==> src/rtl/seq_controller_pkg.sv <==
// seq_controller_pkg: ctrl bit indices, instruction classes, phase indices and class decode
package seq_controller_pkg;
  localparam int CTRL_W = 28;
  localparam int B_HALT = 0;
  localparam int B_LOAD = 9;
  localparam int B_STORE = 10;
  localparam int B_LOADI = 11;
  localparam int B_MOV = 14;
  localparam int B_CMP = 23;
  localparam logic [CTRL_W-1:0] M_MEM_ALU = 28'h000007E;
  localparam logic [CTRL_W-1:0] M_REG_ALU = 28'h07FB180;
  localparam logic [CTRL_W-1:0] M_JMP = 28'hF000000;
  localparam logic [2:0] T0 = 3'd0;
  localparam logic [2:0] T1 = 3'd1;
  localparam logic [2:0] T2 = 3'd2;
  localparam logic [2:0] T3 = 3'd3;
  localparam logic [2:0] T4 = 3'd4;
  localparam logic [2:0] T5 = 3'd5;
  localparam logic [2:0] T6 = 3'd6;
  localparam logic [2:0] T7 = 3'd7;
  typedef enum logic [3:0] {
    C_NOP, C_HALT, C_MEM, C_LOAD, C_STORE, C_LOADI, C_REG, C_CMP, C_MOV, C_JMP, C_ILL
  } cls_t;
  typedef enum logic {S_RUN, S_HALTED} run_t;
  // c & (c-1) is nonzero exactly when more than one bit is set
  function automatic cls_t decode(input logic [CTRL_W-1:0] c);
    return ((c & (c - 28'd1)) != '0) ? C_ILL :
           c[B_HALT]                 ? C_HALT :
           |(c & M_MEM_ALU)          ? C_MEM :
           c[B_LOAD]                 ? C_LOAD :
           c[B_STORE]                ? C_STORE :
           c[B_LOADI]                ? C_LOADI :
           |(c & M_REG_ALU)          ? C_REG :
           c[B_CMP]                  ? C_CMP :
           c[B_MOV]                  ? C_MOV :
           |(c & M_JMP)              ? C_JMP : C_NOP;
  endfunction
endpackage

==> src/rtl/seq_controller_if.sv <==
// seq_controller_if: instruction/handshake inputs and datapath strobe outputs of the sequencer
interface seq_controller_if #(parameter int NREG = 4);
  logic [27:0] ctrl;
  logic [NREG-1:0] tgt1, tgt2;
  logic mem_ready;
  logic [7:0] t_state;
  logic [NREG-1:0] reg_in, reg_out;
  logic alu_en, flag_we, mem_wr, pc_inc, pc_load, mar_load, ir_load, mar_from_bus, dtb_en;
  logic instr_done, illegal, halted;
  modport master (
    output ctrl, tgt1, tgt2, mem_ready,
    input t_state, reg_in, reg_out, alu_en, flag_we, mem_wr, pc_inc, pc_load, mar_load,
    input ir_load, mar_from_bus, dtb_en, instr_done, illegal, halted
  );
  modport slave (
    input ctrl, tgt1, tgt2, mem_ready,
    output t_state, reg_in, reg_out, alu_en, flag_we, mem_wr, pc_inc, pc_load, mar_load,
    output ir_load, mar_from_bus, dtb_en, instr_done, illegal, halted
  );
endinterface

==> src/rtl/seq_controller_phase_gen.sv <==
// seq_phase_gen: phase index register, memory stall hold and HALTED state
module seq_phase_gen
  import seq_controller_pkg::*;
(
  input  logic       clk,
  input  logic       rst,
  input  logic       mem_phase,
  input  logic       mem_ready,
  input  logic       halt_req,
  input  logic [2:0] nxt,
  output logic [2:0] ph,
  output logic [7:0] t_state,
  output logic       halted,
  output logic       stall
);
  run_t st, st_nx;
  logic [2:0] ph_nx;
  assign halted = st == S_HALTED;
  assign stall = !halted && mem_phase && !mem_ready;
  assign t_state = halted ? 8'h00 : 8'h01 << ph;
  always_ff @(posedge clk) begin
    if (rst) begin
      st <= S_RUN;
      ph <= T0;
    end else begin
      st <= st_nx;
      ph <= ph_nx;
    end
  end
  always_comb begin
    st_nx = st;
    ph_nx = ph;
    if (!halted && !stall) begin
      st_nx = halt_req ? S_HALTED : S_RUN;
      ph_nx = halt_req ? T0 : nxt;
    end
  end
endmodule

==> src/rtl/seq_controller.sv <==
// seq_controller: T0..T7 instruction sequencer decoding ctrl classes into datapath strobes
module seq_controller
  import seq_controller_pkg::*;
#(
  parameter int NREG = 4,
  parameter bit FAST = 1'b1
) (
  input logic clk,
  input logic rst,
  seq_controller_if.slave bus
);
  cls_t cls;
  logic [2:0] ph, nxt;
  logic [7:0] t;
  logic mem_phase, halted, stall, mt, ls, halt_req, g;
  seq_phase_gen u_phase (
    .clk(clk),
    .rst(rst),
    .mem_phase(mem_phase),
    .mem_ready(bus.mem_ready),
    .halt_req(halt_req),
    .nxt(nxt),
    .ph(ph),
    .t_state(t),
    .halted(halted),
    .stall(stall)
  );
  assign cls = decode(bus.ctrl);
  assign mt = cls inside {C_MEM, C_LOAD, C_STORE, C_LOADI};
  assign ls = cls inside {C_LOAD, C_STORE};
  assign mem_phase = ph == T2 || (ph == T5 && mt) || (ph == T6 && ls);
  assign halt_req = t[3] && cls == C_HALT;
  assign g = !stall;
  // FAST skips the phases a class never uses; otherwise every class walks T0..T7
  always_comb begin
    nxt = ph + 3'd1;
    if (ph == T3)
      nxt = (cls == C_ILL || (FAST && cls == C_NOP)) ? T0 :
            (FAST && cls inside {C_REG, C_CMP, C_JMP}) ? T6 : T4;
    else if (ph == T4 && FAST && cls == C_MOV)
      nxt = T0;
    else if (ph == T6 && FAST && cls == C_JMP)
      nxt = T0;
  end
  assign bus.t_state = t;
  assign bus.halted = halted;
  assign bus.illegal = t[3] && cls == C_ILL;
  assign bus.mar_load = g && (t[0] || (t[3] && mt));
  assign bus.ir_load = g && t[2];
  assign bus.pc_inc = g && (t[2] || (t[5] && mt));
  assign bus.mar_from_bus = g && t[5] && ls;
  assign bus.dtb_en = t[0] || t[2] || (t[5] && cls == C_LOADI) || (t[6] && cls == C_LOAD) || stall;
  assign bus.alu_en = t[6] && cls inside {C_MEM, C_REG, C_CMP, C_JMP};
  assign bus.pc_load = g && t[6] && cls == C_JMP;
  assign bus.mem_wr = g && t[6] && cls == C_STORE;
  assign bus.flag_we = g && t[7] && cls inside {C_MEM, C_REG, C_CMP};
  assign bus.reg_out = (t[3] && cls == C_MOV) ? bus.tgt2 :
                       (t[6] && cls == C_STORE) ? bus.tgt1 : {NREG{1'b0}};
  assign bus.reg_in = (g && ((t[4] && cls == C_MOV) || (t[6] && cls == C_LOADI) ||
                      (t[7] && cls inside {C_MEM, C_LOAD, C_REG}))) ? bus.tgt1 : {NREG{1'b0}};
  assign bus.instr_done = g && (t[7] || (FAST && ((t[3] && cls == C_NOP) ||
                          (t[4] && cls == C_MOV) || (t[6] && cls == C_JMP))));
endmodule

==> src/flat_wrapper.sv <==
// flat-port wrapper written by rule: the top's interface ports become plain ports
module seq_controller_flat import seq_controller_pkg::*;
#(
  parameter int NREG = 4,
  parameter bit FAST = 1'b1
)
  (clk, rst, bus_ctrl, bus_tgt1, bus_tgt2, bus_mem_ready, bus_t_state, bus_reg_in, bus_reg_out, bus_alu_en, bus_flag_we, bus_mem_wr, bus_pc_inc, bus_pc_load, bus_mar_load, bus_ir_load, bus_mar_from_bus, bus_dtb_en, bus_instr_done, bus_illegal, bus_halted);
  seq_controller_if #(.NREG(NREG)) bus_i ();
  input logic clk;
  input logic rst;
  input wire logic [$bits(bus_i.ctrl)-1:0] bus_ctrl;
  input wire logic [$bits(bus_i.tgt1)-1:0] bus_tgt1;
  input wire logic [$bits(bus_i.tgt2)-1:0] bus_tgt2;
  input wire logic [$bits(bus_i.mem_ready)-1:0] bus_mem_ready;
  output wire logic [$bits(bus_i.t_state)-1:0] bus_t_state;
  output wire logic [$bits(bus_i.reg_in)-1:0] bus_reg_in;
  output wire logic [$bits(bus_i.reg_out)-1:0] bus_reg_out;
  output wire logic [$bits(bus_i.alu_en)-1:0] bus_alu_en;
  output wire logic [$bits(bus_i.flag_we)-1:0] bus_flag_we;
  output wire logic [$bits(bus_i.mem_wr)-1:0] bus_mem_wr;
  output wire logic [$bits(bus_i.pc_inc)-1:0] bus_pc_inc;
  output wire logic [$bits(bus_i.pc_load)-1:0] bus_pc_load;
  output wire logic [$bits(bus_i.mar_load)-1:0] bus_mar_load;
  output wire logic [$bits(bus_i.ir_load)-1:0] bus_ir_load;
  output wire logic [$bits(bus_i.mar_from_bus)-1:0] bus_mar_from_bus;
  output wire logic [$bits(bus_i.dtb_en)-1:0] bus_dtb_en;
  output wire logic [$bits(bus_i.instr_done)-1:0] bus_instr_done;
  output wire logic [$bits(bus_i.illegal)-1:0] bus_illegal;
  output wire logic [$bits(bus_i.halted)-1:0] bus_halted;
  assign bus_i.ctrl = bus_ctrl;
  assign bus_i.tgt1 = bus_tgt1;
  assign bus_i.tgt2 = bus_tgt2;
  assign bus_i.mem_ready = bus_mem_ready;
  assign bus_t_state = bus_i.t_state;
  assign bus_reg_in = bus_i.reg_in;
  assign bus_reg_out = bus_i.reg_out;
  assign bus_alu_en = bus_i.alu_en;
  assign bus_flag_we = bus_i.flag_we;
  assign bus_mem_wr = bus_i.mem_wr;
  assign bus_pc_inc = bus_i.pc_inc;
  assign bus_pc_load = bus_i.pc_load;
  assign bus_mar_load = bus_i.mar_load;
  assign bus_ir_load = bus_i.ir_load;
  assign bus_mar_from_bus = bus_i.mar_from_bus;
  assign bus_dtb_en = bus_i.dtb_en;
  assign bus_instr_done = bus_i.instr_done;
  assign bus_illegal = bus_i.illegal;
  assign bus_halted = bus_i.halted;
  seq_controller #(.NREG(NREG), .FAST(FAST)) u_core (.clk(clk), .rst(rst), .bus(bus_i));
endmodule
==> config.mk <==
export PLATFORM = asap7
export DESIGN_NAME = seq_controller_flat
export DESIGN_NICKNAME = d
export VERILOG_FILES = /design/src/rtl/seq_controller_pkg.sv /design/src/rtl/seq_controller_if.sv /design/src/rtl/seq_controller_phase_gen.sv /design/src/rtl/seq_controller.sv /design/src/flat_wrapper.sv
export SDC_FILE = /design/constraint.sdc
export NUM_CORES = 1
export LEC_CHECK = 0
export BUFFER_PORTS_ARGS = -buffer_cell BUFx2_ASAP7_75t_R
export CORE_MARGIN = 1
export CORE_UTILIZATION = 35
export CORNER = BC
export CTS_BUF_LIST = BUFx4_ASAP7_75t_R
export DETAILED_ROUTE_END_ITERATION = 6
export SKIP_LAST_GASP = 1
export SYNTH_ARGS = -nofsm -noshare
export SYNTH_HDL_FRONTEND = slang
export SYNTH_SLANG_ARGS = --single-unit
==> constraint.sdc <==
# times in ps, capacitances in fF
create_clock -name clk -period 910 [get_ports clk]
set_clock_uncertainty 20 [all_clocks]
set_input_delay 182 -clock clk [delete_from_list [all_inputs] [get_ports clk]]
set_output_delay 182 -clock clk [all_outputs]
set_load 2 [all_outputs]
======== Word level (Yosys, flattened, before mapping) ========
Index checks and enable logic that the tools add are counted.
Widths: inputs -> output; s select.
operators by class
  add/subtract/negate cells ............... 2
  equality and inequality tests ........... 15
  shift-type cells ........................ 1
  multiplexer cells ....................... 21
  bitwise operators ....................... 1
  reductions and logical operators ........ 61
operator list
  cell                   count
  $mux 4                 13
  $logic_and 1x1->1      33
  $and 28x28->28         1
  $reduce_bool 28->1     1
  $sub 28x1->28 const B  1
  $eq 4x3->1 const B     4
  $mux 3                 5
  $logic_or 1x1->1       14
  $eq 4x4->1 const B     3
  $reduce_or 12->1       1
  $eq 3x3->1 const B     3
  $reduce_bool 3->1      3
  $eq 4x2->1 const B     2
  $mux 8                 1
  $reduce_bool 4->1      2
  $shl 1x3->8 const A    1
  $eq 3x2->1 const B     2
  $reduce_or 6->1        1
  $eq 4x1->1 const B     1
  $logic_not 4->1        1
  $reduce_or 4->1        1
  $add 3x1->3 const B    1
  $logic_not 1->1        3
  $mux 2                 1
  2 further kinds        2
storage, ports and cells
  bits in registers ....................... 4
  bits of input ports ..................... 39
  output and inout bits ................... 28
  word-level logic and storage cells ...... 103

======== Longest topological paths before layout ========
Gate-level depths: netlist of the first run.
  depth in word-level cells ............... 21
  gate-level depth with buffers ........... 12
  mapped depth without buffers ............ 9

======== By module ========
Synthesis of the first run repeated with hierarchy kept, for this count alone.
second synthesis, totals
  cells, all modules ...................... 202
  area total of the unflattened synthesis .. 20.412 sq um
modules (own cells, without submodules)
  module          instances  cells an instance  area each (sq um)  sequential area each (sq um)
  seq_controller  1          163                16.388             0.000
  seq_phase_gen   1          39                 4.024              1.166

======== Least setup slack after synthesis of the first run ========
OpenSTA, ideal clock, no wires.
  path type ............................... input -> output
  from .................................... in bus_ctrl[0]
  to ...................................... out bus_reg_in[0]
  data arrival time ....................... 484.3 ps
  data required time ...................... 708.0 ps
  slack ................................... 223.7 ps
  stages on the path ...................... 12
  buffers on the path ..................... 3
  cell sequence ........................... BUFx6f -> OR5x1 -> BUFx3 -> OR4x1 -> OR5x1 -> AO222x2 -> OR4x1 -> NOR2x1 -> BUFx2 -> AND4x1 -> AOI21x1 -> NOR2x1
between the ends
  longest elaborated chain between the ends .. 14
  elaborated cells between the ends (all ways) .. 28
  those cells by class .................... add/sub (1); eq/ne (6); mux (3); bitwise (1); reduce/logical (17)
ends and longest elaborated chain
  item                                      RTL line                                    source
  start: declaration                        flat_wrapper.sv:11                          input wire logic [$bits(bus_i.ctrl)-1:0] bus_ctrl;
  $sub 28x1->28                             seq_controller_pkg.sv:27                    return ((c & (c - 28'd1)) != '0) ? C_ILL :
  $and 28x28->28                            seq_controller_pkg.sv:27
  $reduce_bool 28->1                        seq_controller_pkg.sv:27
  $mux 4 (*)                                seq_controller_pkg.sv:27
  $eq 4x2->1, or another cell as far along  seq_controller.sv:29, seq_controller.sv:60
  $reduce_bool 4->1                         seq_controller.sv:29                        assign mt = cls inside {C_MEM, C_LOAD, C_STORE, C_LOADI};
  $logic_and 1x1->1                         seq_controller.sv:31                        assign mem_phase = ph == T2 || (ph == T5 && mt) || (ph == T6 && ls);
  $logic_or 1x1->1 (2 in a row)             seq_controller.sv:31
  $logic_and 1x1->1 (2 in a row)            seq_controller_phase_gen.sv:19              assign stall = !halted && mem_phase && !mem_ready;
  $logic_not 1->1                           seq_controller.sv:33                        assign g = !stall;
  $logic_and 1x1->1 (*)                     seq_controller.sv:59                        assign bus.reg_in = (g && ((t[4] && cls == C_MOV) || (t[6] && cls == C_LOADI) ||
  $mux 4 (*)                                seq_controller.sv:60                        (t[7] && cls inside {C_MEM, C_LOAD, C_REG}))) ? bus.tgt1 : {NREG{1'b0}};
  end: declaration                          flat_wrapper.sv:16                          output wire logic [$bits(bus_i.reg_in)-1:0] bus_reg_in;
Every way passes the cells marked *; elsewhere a longest branch is shown, timed or not.

======== Worst setup path after layout of the first run ========
  from .................................... in bus_ctrl[0]
  to ...................................... out bus_ir_load
between the ends
  longest elaborated chain between the ends .. 13
  elaborated cells between the ends (all ways) .. 19
  those cells by class .................... add/sub (1); eq/ne (4); mux (2); bitwise (1); reduce/logical (11)
ends and longest elaborated chain
  item                                      RTL line                        source
  $sub 28x1->28                             seq_controller_pkg.sv:27
  $and 28x28->28                            seq_controller_pkg.sv:27
  $reduce_bool 28->1                        seq_controller_pkg.sv:27
  $mux 4 (*)                                seq_controller_pkg.sv:27
  $eq 4x2->1, or another cell as far along  seq_controller.sv:29
  $reduce_bool 4->1                         seq_controller.sv:29
  $logic_and 1x1->1                         seq_controller.sv:31
  $logic_or 1x1->1                          seq_controller.sv:31
  $logic_or 1x1->1 (*)                      seq_controller.sv:31
  $logic_and 1x1->1 (*) (2 in a row)        seq_controller_phase_gen.sv:19
  $logic_not 1->1 (*)                       seq_controller.sv:33
  $logic_and 1x1->1 (*)                     seq_controller.sv:49            assign bus.ir_load = g && t[2];
  end: declaration                          flat_wrapper.sv:24              output wire logic [$bits(bus_i.ir_load)-1:0] bus_ir_load;
Marked as above.

==> impl_metrics.env, run 1 <==
export IMPL_post_route_period_util=0.805
export IMPL_path_class="input port to output pin"
export IMPL_cts_resized=0
export IMPL_utilization=0.464
export IMPL_gr_total_overflow=0
export IMPL_layout_commonest_cell="BUFx2"
export IMPL_cts_hold_buffers=0
export IMPL_yosysWarnings=1
export IMPL_wl_per_cell_um=1.74
export IMPL_start_util=0.359
export IMPL_grt_setup_unrepaired="no"
export IMPL_clock_root_buffer="BUFx4"
export IMPL_multiInputGateArea_um2=16.6
export IMPL_avgSynthCellArea_um2=0.101
export IMPL_crit_reg2reg_launch="u_core.u_phase.ph[2]$_SDFFE_PP0P_"
export IMPL_htreeDepth=1
export IMPL_port_buffers=66
export IMPL_p_per_area_nw_per_um2=1660
export IMPL_fill_cells=327
export IMPL_place_inst=298
export IMPL_synth_distinct_cells=33
export IMPL_drv_slew=0
export IMPL_drive_above_1_share=0.453
export IMPL_layout_common_cells="66 x BUFx2, 22 x OR3x1, 19 x OR4x1"
export IMPL_crit_required_ps=708
export IMPL_fin_cells=301
export IMPL_drtIter0Drc=23
export IMPL_reg2reg_depth=6
export IMPL_r2r_setup_slack_ps=641
export IMPL_worst_hold_slack_ps=49.0
export IMPL_area_delta_synth_final_pct=29.2
export IMPL_ant_nets=0
export IMPL_coreArea_um2=53.9
export IMPL_whs_path_depth=2
export IMPL_vias=2098
export IMPL_hold_class="flop to flop"
export IMPL_grt_pass1_vias=1912
export IMPL_io_pins=67
export IMPL_drc=0
export IMPL_placementRows=27
export IMPL_slew_headroom=0.729
export IMPL_ys_seq_elements=4
export IMPL_grt_usage=0.0694
export IMPL_worstMarginPinSlew_ps=86.8
export IMPL_ys_seq_area_frac=0.0602
export IMPL_cts_tree="done"
export IMPL_status="finished clean"
export IMPL_ir_worst_vdd_mv=0.410
export IMPL_grt_pass1_wl_um=839
export IMPL_power_leakage_nw=15.5
export IMPL_final_hold_viol_count=0
export IMPL_die_h_um=9.44
export IMPL_first_pass_iters=4
export IMPL_start_kind="input port"
export IMPL_n_antenna_cell=0
export IMPL_die_area_um2=89.1
export IMPL_min_period_ps=733
export IMPL_grt_max_degree=18
export IMPL_p_total_mw=0.0416
export IMPL_holdCritStartpoint="u_core.u_phase.ph[2]$_SDFFE_PP0P_"
export IMPL_clock_latency_ps=33
export IMPL_cp_data_arrival_time_ps=531
export IMPL_hpwl_um=440
export IMPL_finalSetupViolCount=0
export IMPL_routabilityCongestion=0.520
export IMPL_synth_cells=191
export IMPL_fin_nets=288
export IMPL_finalSetupTns_ps=0
export IMPL_syn_num_nets=230
export IMPL_routed_wl_um=525
export IMPL_cts_sinks=4
export IMPL_clkTransAtPathRegs_ps=7
export IMPL_worstPathMaxFanout=17
export IMPL_die_w_um=9.44
export IMPL_r2r_end="u_core.u_phase.ph[2]$_SDFFE_PP0P_"
export IMPL_viasPerCell=6.97
export IMPL_syn_cell_area_um2=19.4
export IMPL_cts_inserted_buffers=3
export IMPL_cts_setup_buffers=0
export IMPL_ctsLongestPathBuffers=2
export IMPL_crit_path_end_kind="output pin"
export IMPL_regArea_um2=1.17
export IMPL_whs_endpoint="u_core.u_phase.ph[2]$_SDFFE_PP0P_"
export IMPL_fmax_ghz=1.36
export IMPL_maxCapViolations=0
-- worst max-delay path: stages --
cell and delay, ps:
BUFx2 19, OR5x1 55, OR4x1 42, OR5x1 34, AO222x2 28, OR4x1 34, NOR2x1 43, AOI221x1 47
AND2x2 28, BUFx2 15
-- state kept, by name, indices dropped and copies added (netlist names) --
| register | cells |
|---|---|
| u_core.u_phase.ph | 3 |
| u_core.u_phase.halted | 1 |
-- worst max-delay path by stage --
stage | cells past startpoint | end | slack [ps] | from
3_5_place_dp | 10 | bus_ir_load | 179 | bus_ctrl[0]
6_report | 10 | bus_ir_load | 177 | bus_ctrl[0]
2_1_floorplan | 12 | bus_reg_in[0] | 224 | bus_ctrl[0]
5_1_grt | 10 | bus_ir_load | 163 | bus_ctrl[0]
4_1_cts | 10 | bus_ir_load | 179 | bus_ctrl[0]
3_3_place_gp | 10 | bus_mem_wr | 183 | bus_ctrl[0]
-- per-stage QoR --
| stage | area (um2) | worst slack (ps) |
|---|---|---|
| 6_report | 25.0 | 177 |
| 5_1_grt | 25.0 | 163 |
| 4_1_cts | 25.0 | 179 |
| 3_5_place_dp | 24.7 | 179 |
| 3_3_place_gp | 24.7 | 183 |
| 2_1_floorplan | 19.4 | 224 |
-- kinds of logic (layout without fill, tap and decap cells) --
kind of cell,count (synthesis),after routing,synth area share
buffers and inverters,27,83,0.0850
XOR/XNOR,1,1,0.00828
AND/OR/NAND/NOR,112,112,0.545
adder cells (fa/ha/maj),1,1,0.00677
flip-flops,4,4,0.0602
AO/OA/AOI/OAI,46,46,0.295
-- metal layers --
layer,routed length [um],part of all wire,vias to the layer above,GRT usage
M7,0,0,-,0
M6,0,0,0,0
M5,10,0.019,0,0.00918
M4,70,0.13,14,0.0296
M3,223,0.42,135,0.129
M2,220,0.42,1091,0.169
M1,-,-,858,-
-- report_power, final --
part           internal (mW)  switching [mW]
combinational         0.0115          0.0111
clock                0.00780         0.00268
sequential           0.00737         0.00123
total                 0.0266          0.0150
-- cell type report --
class	instances	share of cell area
inverter	14	0.0245
tap	54	0.0629
clock buffer	3	0.0122
timing repair buffer	66	0.192
sequential	4	0.0466
multi-input combinational	160	0.662
-- cells in the mapped netlist --
master | number | area, um2
NAND2x1 | 6 | 0.525
OR4x1 | 19 | 1.94
AO221x1 | 1 | 0.146
NAND3x1 | 1 | 0.160
DFFHQNx1 | 4 | 1.17
AO21x1 | 5 | 0.437
OA22x2 | 2 | 0.292
BUFx2 | 11 | 0.802
NOR3x1 | 1 | 0.160
OA31x2 | 1 | 0.219
AO32x1 | 5 | 0.583
BUFx6f | 1 | 0.146
OAI22x1 | 1 | 0.146
OAI21x1 | 1 | 0.117
AND3x1 | 11 | 0.962
OA211x2 | 3 | 0.350
INVx1 | 14 | 0.612
AND2x2 | 14 | 1.22
BUFx3 | 1 | 0.0875
OR3x1 | 22 | 1.92
AO22x1 | 7 | 0.919
AO222x2 | 2 | 0.350
AOI211x1 | 2 | 0.350
OA21x2 | 12 | 1.22
AOI21x1 | 2 | 0.233
OR5x1 | 5 | 0.583
XNOR2x2 | 1 | 0.160
AND4x1 | 13 | 1.33
OR2x2 | 6 | 0.525
AOI221x1 | 1 | 0.204
MAJx2 | 1 | 0.131
AO33x2 | 1 | 0.146
NOR2x1 | 14 | 1.22
(Power assumes the default switching activity.)
==> inputs of run 2 (changes only) <==
clock period = 610 ps   (was 910 ps; I/O delays follow)
==> run 2 against run 1 <==
  * Total power rose by 50%
  * Register-to-register slack got worse by 300 ps
  * Flip-flop and latch count did not move
  * Design area rose by 0.35%
  * Worst setup slack got worse by 160 ps
  * Clock power rose by 50%
  * Die area did not move
  * Highest routed layer unchanged
==> impl_metrics.env, run 2 (synthesis results as in run 1) <==
export IMPL_utilization=0.466
export IMPL_cpLargestDelayFamily="simple AND/OR/NAND/NOR gates"
export IMPL_area_delta_synth_final_pct=29.6
export IMPL_finalSetupViolCount=0
export IMPL_die_w_um=9.44
export IMPL_vias=2077
export IMPL_fmax_ghz=1.69
export IMPL_crit_path_start="bus_ctrl[0]"
export IMPL_p_sw_mw=0.0226
export IMPL_grt_setup_unrepaired="no"
export IMPL_grt_max_degree=18
export IMPL_die_area_um2=89.1
export IMPL_path_buf_inv=2
export IMPL_slew_headroom=0.741
export IMPL_drive_above_1_share=0.456
export IMPL_p_total_mw=0.0623
export IMPL_drv_slew=0
export IMPL_worstPathMaxFanout=10
export IMPL_start_util=0.359
export IMPL_finalSetupTns_ps=0
export IMPL_clkTransAtPathRegs_ps=7
export IMPL_crit_reg2reg_launch="u_core.u_phase.ph[2]$_SDFFE_PP0P_"
export IMPL_p_int_mw=0.0397
export IMPL_multiInputGateArea_um2=16.6
export IMPL_fill_cells=321
export IMPL_viasPerCell=6.88
export IMPL_p_clk_frac=0.252
export IMPL_seqPwrFrac=0.206
export IMPL_fin_ws_ps=18.4
export IMPL_path_cells="BUFx2, OR5x1, OR4x1, OR5x1, AO222x2, OR4x1, NOR2x1, AOI221x1, AND2x2, BUFx2"
export IMPL_n_antenna_cell=0
export IMPL_hold_class="flop to flop"
export IMPL_largest_reg_flops=3
export IMPL_dp_slack_ps=20.7
export IMPL_cp_data_arrival_time_ps=450
export IMPL_hpwl_um=445
export IMPL_cts_inserted_buffers=3
export IMPL_routed_wl_um=534
export IMPL_ctsLongestPathBuffers=2
export IMPL_slowest_delay_ps=55
export IMPL_port_buffers=66
export IMPL_cts_hold_buffers=0
export IMPL_layout_commonest_cell="BUFx2"
export IMPL_cts_setup_buffers=0
export IMPL_worst_hold_slack_ps=49.3
export IMPL_status="finished clean"
export IMPL_coreArea_um2=53.9
export IMPL_grt_pass1_vias=1911
export IMPL_drtIter0Drc=44
export IMPL_post_route_period_util=0.970
export IMPL_clock_latency_ps=33
export IMPL_whs_endpoint="u_core.u_phase.ph[2]$_SDFFE_PP0P_"
export IMPL_r2r_setup_slack_ps=338
export IMPL_holdCritStartpoint="u_core.u_phase.ph[2]$_SDFFE_PP0P_"
export IMPL_maxCapViolations=0
export IMPL_layout_common_cells="66 x BUFx2, 22 x OR3x1, 19 x OR4x1"
export IMPL_cts_resized=0
export IMPL_crit_required_ps=468
export IMPL_crit_cells=10
export IMPL_io_pins=67
export IMPL_first_pass_iters=4
export IMPL_start_kind="input port"
export IMPL_min_period_ps=592
export IMPL_reg2reg_depth=6
export IMPL_whs_path_depth=2
export IMPL_fin_cells=302
export IMPL_final_hold_viol_count=0
export IMPL_largest_register="u_core.u_phase.ph"
export IMPL_use_m3=0.134
export IMPL_worst_path_max_delay_cell="OR5x1"
export IMPL_wl_per_cell_um=1.77
export IMPL_grt_usage=0.0727
export IMPL_m2_usage=0.174
export IMPL_grt_pass1_wl_um=868
export IMPL_path_class="input port to output pin"
export IMPL_placementRows=27
export IMPL_r2r_end="u_core.u_phase.ph[2]$_SDFFE_PP0P_"
export IMPL_clock_root_buffer="BUFx4"
export IMPL_ir_worst_vdd_mv=0.780
export IMPL_drc=0
export IMPL_power_leakage_nw=15.6
export IMPL_busiest_layer="M2"
export IMPL_use_m4=0.0352
export IMPL_gr_total_overflow=0
export IMPL_regArea_um2=1.17
export IMPL_switching_share=0.362
export IMPL_final_area_um2=25.1
export IMPL_ant_nets=0
export IMPL_placed_area_um2=24.8
export IMPL_htreeDepth=1
export IMPL_p_per_area_nw_per_um2=2480
export IMPL_worstMarginPinSlew_ps=82.9
export IMPL_place_inst=299
export IMPL_routabilityCongestion=0.552
export IMPL_fin_nets=289
export IMPL_cts_sinks=4
export IMPL_crit_path_end_kind="output pin"
export IMPL_die_h_um=9.44
export IMPL_p_comb_frac=0.542
export IMPL_cts_tree="done"
run 2: cell type report:
class	instances	area share
sequential	4	0.0464
timing repair buffer	67	0.195
clock buffer	3	0.0122
multi-input combinational	160	0.659
tap	54	0.0627
inverter	14	0.0244
run 2: per-layer routing:
layer | up-vias | share of wire | routed length [um]
M1 | 860 | - | -
M2 | 1065 | 0.41 | 217
M3 | 138 | 0.43 | 230
M4 | 14 | 0.14 | 76
M5 | 0 | 0.019 | 10
M6 | 0 | 0 | 0
M7 | - | 0 | 0
run 2: worst min-delay path, stage by stage, from the launching register on:
cell	delay, ps
DFFHQNx1	53
NOR2x1	13
AO32x1	13
run 2: worst max path at each step:
| stage | end | slack [ps] |
|---|---|---|
| after floorplan | bus_reg_in[0] | 44 |
| after global placement | bus_ir_load | 24 |
| after detailed placement | bus_ir_load | 21 |
| after CTS | bus_ir_load | 20 |
| after global routing | bus_ir_load | 7 |
| final | bus_ir_load | 18 |
run 2: power groups by stage:
stage	clock network [mW]	registers, mW	logic [mW]
2_1_floorplan	0	0.0113	0.0233
3_3_place_gp	0	0.0130	0.0338
3_5_place_dp	0	0.0130	0.0338
4_1_cts	0.0157	0.0128	0.0339
5_1_grt	0.0163	0.0129	0.0353
6_report	0.0157	0.0129	0.0338
==> inputs of run 3 (changes only) <==
ABC_AREA = 1   (was default)
CORE_ASPECT_RATIO = 0.9   (was default)
CORE_MARGIN = 1.5   (was 1)
==> run 3 against run 2 <==
  * Non-clock buffer count fell by 1
  * Clock-buffer cell count did not move
  * Critical path depth rose by 9
  * Synthesized cell count rose by 49%
  * Critical path type unchanged
  * Largest cell class unchanged
  * Highest routed layer unchanged
==> impl_metrics.env, run 3 <==
export IMPL_status="finished clean"
export IMPL_largest_register="u_core.u_phase.ph"
export IMPL_io_pins=67
export IMPL_cts_hold_buffers=0
export IMPL_clkTransAtPathRegs_ps=7
export IMPL_final_hold_viol_count=0
export IMPL_first_pass_iters=4
export IMPL_routed_wl_um=669
export IMPL_worstMarginPinSlew_ps=76.5
export IMPL_power_leakage_nw=20.3
export IMPL_die_h_um=11.4
export IMPL_ys_flop_type="DFFHQNx1"
export IMPL_finalSetupViolCount=0
export IMPL_gr_total_overflow=0
export IMPL_drc=0
export IMPL_synth_distinct_cells=24
export IMPL_yosysWarnings=1
export IMPL_start_util=0.366
export IMPL_finalSetupTns_ps=0
export IMPL_fin_nets=391
export IMPL_holdCritStartpoint="u_core.u_phase.halted$_SDFFE_PP0P_"
export IMPL_m2_length_um=305
export IMPL_p_per_area_nw_per_um2=2040
export IMPL_clock_root_buffer="BUFx4"
export IMPL_maxCapViolations=0
export IMPL_die_area_um2=141
export IMPL_path_cells="BUFx2, NOR2x1, NAND2x1, NOR2x1, NAND2x2, NOR2x2, NAND2x2, NAND2x1, NAND2x1, NOR2x2, NAND2x2, NOR2x2, NAND2x1, INVx2, AO21x1, AOI21x1, NAND2x1, AND2x2, BUFx2"
export IMPL_crit_path_start="bus_ctrl[10]"
export IMPL_path_class="input port to output pin"
export IMPL_routabilityCongestion=0.553
export IMPL_vias=2504
export IMPL_worstPathMaxFanout=5
export IMPL_wl_m3_um=275
export IMPL_post_route_period_util=0.899
export IMPL_wl_per_cell_um=1.63
export IMPL_drv_slew=0
export IMPL_ant_nets=0
export IMPL_drive_above_1_share=0.343
export IMPL_utilization=0.453
export IMPL_largest_reg_flops=3
export IMPL_netlist_area_leader_share=0.162
export IMPL_slowest_delay_ps=19
export IMPL_hold_class="flop to flop"
export IMPL_cts_tree="done"
export IMPL_worst_path_max_delay_cell="NOR2x1"
export IMPL_viasPerCell=6.11
export IMPL_layout_common_cells="66 x BUFx2, 51 x NOR2x1, 43 x INVx1"
export IMPL_crit_required_ps=468
export IMPL_cts_sinks=4
export IMPL_slew_headroom=0.761
export IMPL_grt_pass1_wl_um=1090
export IMPL_synth_area_top_cells="NOR2x1 16%, NAND2x1 12%, OAI21x1 9.3%"
export IMPL_cts_resized=0
export IMPL_grt_pass1_vias=2333
export IMPL_grt_setup_unrepaired="no"
export IMPL_avgSynthCellArea_um2=0.0966
export IMPL_grt_usage=0.0553
export IMPL_clock_latency_ps=33
export IMPL_min_period_ps=548
export IMPL_fin_cells=410
export IMPL_cts_setup_buffers=0
export IMPL_ys_seq_area_frac=0.0424
export IMPL_ctsLongestPathBuffers=2
export IMPL_n_antenna_cell=0
export IMPL_cp_data_arrival_time_ps=406
export IMPL_die_w_um=12.3
export IMPL_ir_worst_vdd_mv=0.618
export IMPL_crit_reg2reg_launch="u_core.u_phase.ph[2]$_SDFFE_PP0P_"
export IMPL_syn_cell_area_um2=27.5
export IMPL_port_buffers=66
export IMPL_crit_path_end_kind="output pin"
export IMPL_synth_cells=285
export IMPL_cpMostUsedCell="NAND2x1"
export IMPL_ys_seq_elements=4
export IMPL_grt_max_degree=12
export IMPL_async_flop_share=0
export IMPL_fmax_ghz=1.82
export IMPL_yosysMostFrequentCell="NOR2x1"
export IMPL_placementRows=30
export IMPL_start_kind="input port"
export IMPL_layout_commonest_cell="BUFx2"
export IMPL_place_inst=407
export IMPL_syn_num_nets=324
export IMPL_hpwl_um=606
export IMPL_routed_top_layer="M5"
export IMPL_htreeDepth=1
export IMPL_cts_inserted_buffers=3
export IMPL_synth_largest_area_cell="NOR2x1"
export IMPL_coreArea_um2=75.2
export IMPL_area_delta_synth_final_pct=23.9
export IMPL_m4_length_um=57
export IMPL_drtIter0Drc=53
export IMPL_synthTopCellsByCount="51 x NOR2x1, 43 x INVx1, 38 x NAND2x1, 27 x AND2x2, 22 x OAI21x1"
[run 3: cell families (layout without fill, tap and decap cells)]
group                  Yosys count  count (layout)  share of synthesized area
AOI/OAI and AO/OA               58              58                      0.242
buffers and inverters           51             116                     0.0874
DFF                              4               4                     0.0424
and+or+nand+nor                172             172                      0.629
[run 3: per-stage QoR]
stage	power (mW)	setup WS [ps]	hold WS, ps	instance area (um2)
after global placement	0.0544	62.0	43.8	33.8
after floorplan	0.0404	110	38.3	27.5
final	0.0694	61.8	43.9	34.1
after global routing	0.0722	49.1	46.3	34.1
after CTS	0.0699	62.3	43.5	34.1
after detailed placement	0.0544	63.0	43.8	33.8
[run 3: layout make-up]
class	instances	area (um2)
well taps	60	1.75
clock buffers	3	0.306
multi-input cells	230	24.0
inverters	47	2.11
fillers	433	41.1
flip-flops and latches	4	1.17
repair buffers	66	4.81
[run 3: final timing paths]
kind	depth (start not counted)	end	slack, ps
setup / recovery	19	bus_reg_in[1]	62
setup reg to reg	7	u_core.u_phase.ph[2]$_SDFFE_PP0P_	391
hold reg to reg	2	u_core.u_phase.ph[1]$_SDFFE_PP0P_	44
hold / removal	2	u_core.u_phase.ph[1]$_SDFFE_PP0P_	44
[run 3: power by group]
part	leakage, nW	switching (mW)	internal, mW	total [mW]
Clock	0.228	0.00376	0.0116	0.0154
Combinational	19.4	0.0247	0.0169	0.0416
Sequential	0.648	0.00160	0.0108	0.0124
Total	20.3	0.0301	0.0393	0.0694
[run 3: layer usage]
layer / GRT usage / vias to the layer above
M7: 0 / -
M6: 0 / 0
M5: 0.0185 / 0
M4: 0.0114 / 24
M3: 0.0954 / 136
M2: 0.145 / 1289
M1: - / 1055
[run 3: critical path, delay by kind of cell]
kind                   cells  cell delay [ps]
AOI/OAI and AO/OA          2               27
buffers and inverters      3               40
and+or+nand+nor           14              213
